**config.mk**
```make
export PLATFORM = asap7
export DESIGN_NAME = gates_pipe
export DESIGN_NICKNAME = d
export VERILOG_FILES = /design/src/rtl/gates_pkg.sv /design/src/rtl/gates_pipe_stage.sv /design/src/rtl/gates_pipe.sv
export SDC_FILE = /design/constraint.sdc
export NUM_CORES = 1
export LEC_CHECK = 0
export BUFFER_PORTS_ARGS = -buffer_cell BUFx2_ASAP7_75t_R
export CAP_MARGIN = 20
export CELL_PAD_IN_SITES_DETAIL_PLACEMENT = 1
export CELL_PAD_IN_SITES_GLOBAL_PLACEMENT = 1
export CORE_ASPECT_RATIO = 0.8
export CORE_MARGIN = 2
export CORE_UTILIZATION = 40
export CORNER = BC
export DETAILED_ROUTE_END_ITERATION = 7
export GPL_ROUTABILITY_DRIVEN = 0
export GPL_TIMING_DRIVEN = 0
export PLACE_DENSITY_LB_ADDON = 0.1
export SYNTH_ARGS = -nofsm -noshare
export SYNTH_HDL_FRONTEND = slang
export SYNTH_SLANG_ARGS = --single-unit
```
**constraint.sdc**
```tcl
# times in ps, capacitances in fF
create_clock -name clk_in -period 484 [get_ports clk_in]
set_input_delay 24.2 -clock clk_in [delete_from_list [all_inputs] [get_ports clk_in]]
set_output_delay 24.2 -clock clk_in [all_outputs]
set_load 2 [all_outputs]
```
**src/rtl/gates_pkg.sv**
```systemverilog
// Shared definitions for the pipelined bitwise-gates block: the function code enum,
// the S1 flag bundle and the single-bit function evaluator.
package gates_pkg;

  typedef enum logic [2:0] {
    OP_AND  = 3'd0,
    OP_OR   = 3'd1,
    OP_NAND = 3'd2,
    OP_NOR  = 3'd3,
    OP_XOR  = 3'd4,
    OP_XNOR = 3'd5,
    OP_NOTA = 3'd6,
    OP_NOTB = 3'd7
  } op_e;

  typedef struct packed {
    op_e  op;
    logic acc;
    logic last;
  } s1_flags_t;

  localparam int S1_FLAGS_W = $bits(s1_flags_t);

  // One bit of the selected function; callers replicate it across their own width.
  function automatic logic gates_f(input op_e op, input logic a, input logic b);
    logic r;
    r = 1'b0;
    case (op)
      OP_AND:  r = a & b;
      OP_OR:   r = a | b;
      OP_NAND: r = ~(a & b);
      OP_NOR:  r = ~(a | b);
      OP_XOR:  r = a ^ b;
      OP_XNOR: r = ~(a ^ b);
      OP_NOTA: r = ~a;
      OP_NOTB: r = ~b;
      default: r = 1'b0;
    endcase
    return r;
  endfunction

endpackage

```
**src/rtl/gates_pipe_stage.sv**
```systemverilog
// Generic valid/ready register slice: one entry, full-throughput, ready looks only
// at its own occupancy and the downstream ready.
module gates_pipe_stage #(
  parameter int DW = 8
) (
  input  logic          clk_i,
  input  logic          rst_ni,
  input  logic          valid_i,
  input  logic [DW-1:0] data_i,
  output logic          ready_o,
  output logic          valid_o,
  output logic [DW-1:0] data_o,
  input  logic          ready_i
);

  logic          valid_q, valid_d;
  logic [DW-1:0] data_q, data_d;

  assign ready_o = !valid_q || ready_i;
  assign valid_o = valid_q;
  assign data_o  = data_q;

  always_comb begin
    valid_d = valid_q;
    data_d  = data_q;
    if (ready_o) begin
      // Draining with nothing new arriving empties the slot.
      valid_d = valid_i;
      if (valid_i) begin
        data_d = data_i;
      end
    end
  end

  always_ff @(posedge clk_i or negedge rst_ni) begin
    if (!rst_ni) begin
      valid_q <= 1'b0;
      data_q  <= '0;
    end else begin
      valid_q <= valid_d;
      data_q  <= data_d;
    end
  end

endmodule

```
**src/rtl/gates_pipe.sv**
```systemverilog
// Two-stage pipelined bitwise gate array with accumulate chaining across a burst
// and a saturating delivered-beat counter.
module gates_pipe
  import gates_pkg::*;
#(
  parameter int WIDTH = 8,
  parameter int CNT_W = 16
) (
  input  logic             clk_in,
  input  logic             rst_n_in,
  input  logic [WIDTH-1:0] a_in,
  input  logic [WIDTH-1:0] b_in,
  input  logic [2:0]       op_in,
  input  logic             acc_in,
  input  logic             last_in,
  input  logic             valid_in,
  output logic             ready_out,
  output logic [WIDTH-1:0] z_out,
  output logic             last_out,
  output logic             valid_out,
  input  logic             ready_in,
  output logic [CNT_W-1:0] count_out
);

  localparam int S1_W = 2 * WIDTH + S1_FLAGS_W;

  s1_flags_t        flags_in;
  logic [S1_W-1:0]  s1_data_in;
  logic [S1_W-1:0]  s1_data;
  logic             s1_valid;
  logic [WIDTH-1:0] s1_a, s1_b;
  s1_flags_t        s1_flags;

  logic             s2_adv;
  logic             s2_load;
  logic [WIDTH-1:0] op_a;
  logic [WIDTH-1:0] result;

  logic [WIDTH-1:0] acc_q, acc_d;
  logic [CNT_W-1:0] count_q, count_d;

  assign flags_in   = '{op: op_e'(op_in), acc: acc_in, last: last_in};
  assign s1_data_in = {a_in, b_in, flags_in};

  gates_pipe_stage #(.DW(S1_W)) u_s1 (
    .clk_i   (clk_in),
    .rst_ni  (rst_n_in),
    .valid_i (valid_in),
    .data_i  (s1_data_in),
    .ready_o (ready_out),
    .valid_o (s1_valid),
    .data_o  (s1_data),
    .ready_i (s2_adv)
  );

  assign {s1_a, s1_b, s1_flags} = s1_data;

  // The accumulator is read here and rewritten on the same edge that loads S2,
  // so consecutive accumulate beats always see the previous beat's result.
  assign op_a = s1_flags.acc ? acc_q : s1_a;

  for (genvar gi = 0; gi < WIDTH; gi++) begin : g_bit
    assign result[gi] = gates_f(s1_flags.op, op_a[gi], s1_b[gi]);
  end

  gates_pipe_stage #(.DW(WIDTH + 1)) u_s2 (
    .clk_i   (clk_in),
    .rst_ni  (rst_n_in),
    .valid_i (s1_valid),
    .data_i  ({result, s1_flags.last}),
    .ready_o (s2_adv),
    .valid_o (valid_out),
    .data_o  ({z_out, last_out}),
    .ready_i (ready_in)
  );

  assign s2_load = s1_valid && s2_adv;

  always_comb begin
    acc_d = acc_q;
    if (s2_load) begin
      acc_d = s1_flags.last ? '0 : result;
    end
  end

  always_comb begin
    count_d = count_q;
    if (valid_out && ready_in && (count_q != '1)) begin
      count_d = count_q + CNT_W'(1);
    end
  end

  always_ff @(posedge clk_in or negedge rst_n_in) begin
    if (!rst_n_in) begin
      acc_q   <= '0;
      count_q <= '0;
    end else begin
      acc_q   <= acc_d;
      count_q <= count_d;
    end
  end

  assign count_out = count_q;

endmodule

```
==> results of run 1 <==
## routing by layer
layer / routed length [um] / global-route usage (%) / vias up
M7: 0 / 0 / -
M6: 0 / 0 / 0
M5: 33 / 1.39 / 0
M4: 91 / 2.33 / 33
M3: 513 / 10.9 / 177
M2: 506 / 15.2 / 2110
M1: - / - / 1464
## final timing paths
| path | startpoint | to | slack [ps] | depth (start not counted) |
|---|---|---|---|---|
| worst max-delay path | count_out[9] | count_out[2] | 245 | 5 |
| worst max register to register | count_out[9] | count_out[2] | 245 | 5 |
| max in group asynchronous | rst_n_in | u_s1.data_o[7] | 436 | 1 |
| min in group asynchronous | rst_n_in | count_out[9] | 14 | 1 |
| worst min register to register | u_s2.data_o[0] | u_s2.data_o[0] | 40 | 1 |
| worst min-delay path | a_in[4] | u_s1.data_o[17] | 1 | 3 |
## layout by cell type (no fill, tap or decap)
master	n
OR2x2	10
BUFx4	5
OA21x2	3
OR3x1	28
BUFx2	101
AOI22x1	8
INVx5	1
XNOR2x2	6
XNOR2x1	3
OR4x1	11
TIEHIx1	56
OR5x1	2
AO21x1	45
AO31x2	8
NAND2x1	6
OAI21x1	5
NOR2x2	1
INVx1	54
AOI21x1	1
OR5x2	1
DFFASRHQNx1	56
BUFx12	2
AND3x1	8
NOR2x1	35
AND2x2	31
AO32x1	8
AND2x4	1
OA211x2	16
## cell usage after synthesis, types with 6 or more instances
cell,n,area [um^2]
NOR2x1,35,3.06
XNOR2x2,6,0.962
AND2x2,31,2.71
OA211x2,16,1.87
AOI22x1,8,1.17
BUFx2,15,1.09
AND3x1,8,0.700
AO32x1,8,0.933
OR3x1,28,2.45
INVx1,54,2.36
NAND2x1,6,0.525
OR4x1,11,1.12
DFFASRHQNx1,56,21.2
AO21x1,45,3.94
OR2x2,10,0.875
AO31x2,8,1.87
## critical path, cell delays in order (launching register included)
cell and delay [ps]:
DFFASRHQNx1 55, OR5x1 41, OR5x2 50, OAI21x1 31, OR3x1 22, XNOR2x2 22
## report_power, final
group / total (mW) / internal (mW) / switching (mW)
Combinational: 0.270 / 0.136 / 0.135
Sequential: 0.241 / 0.203 / 0.0377
Clock: 0.112 / 0.0547 / 0.0569
## flip-flops by register name (all words and copies together), names as in the netlist
signal	flops
acc_q	8
u_s1.valid_o	1
count_out	16
u_s2.valid_o	1
u_s2.data_o	9
u_s1.data_o	21
## area by class of cell
| class | count | area, um^2 |
|---|---|---|
| Buffer | 15 | 1.09 |
| Clock buffer | 7 | 0.977 |
| Clock inverter | 1 | 0.102 |
| Fill cell | 882 | 58.7 |
| Inverter | 54 | 2.36 |
| Multi-Input combinational cell | 237 | 24.4 |
| Sequential cell | 56 | 21.2 |
| Tap cell | 72 | 2.10 |
| Tie cell | 56 | 2.45 |
| Timing Repair Buffer | 86 | 6.27 |
## kinds of logic after synthesis
logic type,count (synthesis),share of synthesized area [%]
AND/OR/NAND/NOR,134,24.7
XOR/XNOR,9,3.03
other,1,0.0891
flip-flops,56,43.2
buffers and inverters,69,7.04
AO/OA/AOI/OAI,94,21.9
## what timing repair did
action,4_1_cts,5_1_grt
resized for setup,0,0
hold buffers,25,10
endpoints found under the hold margin,23,10
==> reports/metrics.cfg, run 1 <==
[outcome]
status = completed

[global_route]
grt_max_degree = 57
grt_pass1_vias = 3505
grt_use_total_pct = 6.07
grt_pass1_wl_um = 1810
overflow = 0

[cells_and_area]
drive_above_1_share_pct = 36.3
num_antenna_cells = 0
fin_cells = 584
fin_util_pct = 50.9
areaGrowthSynthToFinish_pct = 24.1
nets = 536
fin_area_um2 = 60.9

[placed_design]
post-place-ws_ps = 250
hpwlAfterDp_um = 865
post_dp_cell_area_um2 = 57.3
portBuffers = 51
dpl.cell_count = 541

[sta]
rsz0062_at_grt = no
slew-limit-headroom_pct = 43.1
holdWs_ps = 0.954
period_needed_ps = 239
maxSlewViolCount = 0
finalHoldViolations = 0
finClkSkew_ps = 3.71
max_slew.worst_pin.slew_ps = 182
fmax_mhz = 4180
setup_slack_ps = 245
tns_ps = 0
fin_crit_sh_pct = 49.4
setup_viol = 0

[routing]
wl_per_cell_um = 1.96
wl_um = 1140
first_iter_violations = 80
routed_via_density = 6.48
drcViolationCount = 0
num_vias = 3784
drt-pass1-iter-count = 4
ant_nets = 0

[cts]
cts_sinks = 56
clk_pin_slew_worst_paths_ps = 23
cts-root-buf = BUFx4
post-cts-setup-buffers = 0
clk_latency_ps = 45
clockBufferDepth = 2
cts_buffers = 5
cts-htree-levels = 2
cts_tree = done

[synthesis]
ys_seq_area_share_pct = 43.2
synth_seq_cells = 56
ys_warn_count = 1
avgSynthCellArea_um2 = 0.135
mappedNetlistArea_um2 = 49.1
async_flop_share_pct = 100
synth_cell_types = 25
synth_top_flop_cell = DFFASRHQNx1
synthCells = 363

[critical_path]
cp_data_arrival_time_ps = 272
startpoint_type = flop
cp_data_required_time_ps = 517
endpoint_kind = flop
critical_path.max_fanout = 7
setup.worst_path.class = reg2reg

[floorplan]
rows = 36
core_um2 = 120
die_area_um2 = 228
start_util_pct = 41.0
boundaryPins = 52
die_w_um = 16.4
die_h_um = 13.9

[run]
cap_violations = 0

[power_and_ir_drop]
ir_worst_vdd_v = 0.00221
power_mw = 0.623
power_density_nw_per_um2 = 10200
power.leakage_nw = 31.1

[min_path]
hold_class = in2reg

(Power assumes the default switching activity.)
==> inputs of run 2 (changes only) <==
- clock period: 484 -> 230 ps (I/O delays scaled with it)
==> run 2 against run 1 <==
Effect of this change: largest cell class unchanged; flip-flop and latch count stayed put; non-clock buffer count is 35 higher; final area rose by 4.4%; maximum frequency increased by 7.1%; cell count up 6.0%; register-to-register slack worse by 240 ps.
==> reports/metrics.cfg, run 2 (synthesized netlist as in run 1, its figures left out) <==
[floorplan]
core_um2 = 120  ; unchanged
boundaryPins = 52  ; unchanged
die_area_um2 = 228  ; unchanged
start_util_pct = 41.0  ; unchanged
die_w_um = 16.4  ; unchanged
die_h_um = 13.9  ; unchanged
rows = 36  ; unchanged

[routing]
wl_m2_um = 511  ; was 506 um
wl_m4_um = 100  ; was 91 um
drt-pass1-iter-count = 3  ; was 4
highest_layer = M5  ; unchanged
routed_via_density = 6.39  ; was 6.48
wl_per_cell_um = 1.94  ; was 1.96 um
num_vias = 3957  ; was 3,784
wl_m3_um = 554  ; was 513 um
drcViolationCount = 0  ; unchanged
wl_um = 1200  ; was 1140 um
ant_nets = 0  ; unchanged
first_iter_violations = 93  ; was 80

[global_route]
grt_max_degree = 57  ; unchanged
grt_use_total_pct = 6.34  ; was 6.07%
grt_pass1_vias = 3710  ; was 3,505
grt_pass1_wl_um = 1900  ; was 1810 um
overflow = 0  ; unchanged

[critical_path]
cp_cell_sequence = OR5x1, OR5x2, OAI21x1, OR3x1, XNOR2x2  ; unchanged
startpoint_type = flop  ; unchanged
critPathTopFamily = simple AND/OR/NAND/NOR gates  ; unchanged
cp_num_buf_inv = 0  ; unchanged
cp_slowest_cell = DFFASRHQNx1  ; unchanged
endpoint_kind = flop  ; unchanged
rrSetupSlack_ps = 7  ; was 245 ps
cp_data_required_time_ps = 263  ; was 517 ps
critical_path.max_fanout = 5  ; was 7
setup.worst_path.class = reg2reg  ; unchanged
cp_data_arrival_time_ps = 257  ; was 272 ps
slowest_delay_ps = 53  ; was 55 ps

[sta]
max_slew.worst_pin.slew_ps = 186  ; was 182 ps
setup_viol = 0  ; unchanged
fin_crit_sh_pct = 97.2  ; was 49.4%
slew-limit-headroom_pct = 42.0  ; was 43.1%
finalHoldViolations = 0  ; unchanged
finClkSkew_ps = 3.57  ; was 3.71 ps
rsz0062_at_grt = no  ; unchanged
maxSlewViolCount = 0  ; unchanged
fmax_mhz = 4470  ; was 4180 MHz
period_needed_ps = 223  ; was 239 ps

[power_and_ir_drop]
ir_worst_vdd_v = 0.00465  ; was 0.00221 V
power_density_nw_per_um2 = 21200  ; was 10,200 nW/um^2
power.leakage_nw = 33.1  ; was 31.1 nW

[cells_and_area]
largest_reg_flops = 21  ; unchanged
fin_util_pct = 53.2  ; was 50.9%
fin_cells = 619  ; was 584
layout_common_cells = BUFx2 (130), DFFASRHQNx1 (56), TIEHIx1 (56)  ; was BUFx2 (101), DFFASRHQNx1 (56), TIEHIx1 (56)
drive_above_1_share_pct = 40.4  ; was 36.3%
fillCellCount = 912  ; was 882
final_common_cell = BUFx2  ; unchanged
fin_area_um2 = 63.6  ; was 60.9 um^2
nets = 571  ; was 536
num_antenna_cells = 0  ; unchanged
areaGrowthSynthToFinish_pct = 29.6  ; was 24.1%

[cts]
cts-htree-levels = 2  ; unchanged
cts-root-buf = BUFx4  ; unchanged
clk_latency_ps = 45  ; about the same
clk_pin_slew_worst_paths_ps = 23  ; about the same
cts_tree = done  ; unchanged
clockBufferDepth = 2  ; unchanged
cts_buffers = 5  ; unchanged
cts_sinks = 56  ; unchanged

[outcome]
status = completed  ; unchanged

[placed_design]
post_dp_cell_area_um2 = 57.3  ; unchanged
hpwlAfterDp_um = 865  ; unchanged
portBuffers = 51  ; unchanged
dpl.cell_count = 541  ; unchanged

[run]
cap_violations = 0  ; unchanged

[min_path]
hold_class = in2async  ; was in2reg

## run 2: what timing repair did
item	in CTS	in global routing
pin swaps	1	2
hold buffers	63	1
setup buffers	1	5
resized for setup	0	0
hold endpoints to repair	23	1
setup endpoints to repair	4	7
gates cloned	0	0
## run 2: final timing paths
kind,start,end,cells after the start
min in group clk_in,a_in[1],u_s1.data_o[14],4
max reg2reg,count_out[9],count_out[2],5
min reg2reg,u_s2.data_o[0],u_s2.data_o[0],1
max in group asynchronous,rst_n_in,u_s1.data_o[9],1
min,rst_n_in,count_out[13],1
max,count_out[9],count_out[2],5
## run 2: final cells by class
type / instances / area, um^2 / area share, %
buffer: 15 / 1.09 / 1.72
clock buffer: 7 / 0.977 / 1.53
clock inverter: 1 / 0.102 / 0.160
inverter: 54 / 2.36 / 3.71
multi-input combinational: 237 / 24.4 / 38.3
sequential: 56 / 21.2 / 33.4
tap: 72 / 2.10 / 3.30
tie: 56 / 2.45 / 3.85
timing repair buffer: 121 / 8.97 / 14.1
## run 2: where the power goes
| group | internal, mW | total [mW] | switching [mW] |
|---|---|---|---|
| clock network | 0.115 | 0.235 | 0.120 |
| registers | 0.428 | 0.501 | 0.0737 |
| logic | 0.310 | 0.610 | 0.300 |
## run 2: per-layer routing
layer	up-vias	GRT usage, %
M7	-	0
M6	0	0
M5	0	1.39
M4	29	2.33
M3	171	11.8
M2	2223	15.5
M1	1534	-
## run 2: per-stage QoR
step	hold slack [ps]	power [mW]	TNS, ps	setup slack (ps)
6_report	0.489	1.35	0	6.50
5_1_grt	0.270	1.40	0	0.248
4_1_cts	0.282	1.34	0	0.866
3_5_place_dp	24.4	1.08	-5.97	-4.28
3_3_place_gp	24.3	1.07	-2.16	-2.16
2_1_floorplan	-5.40	0.946	0	14.2
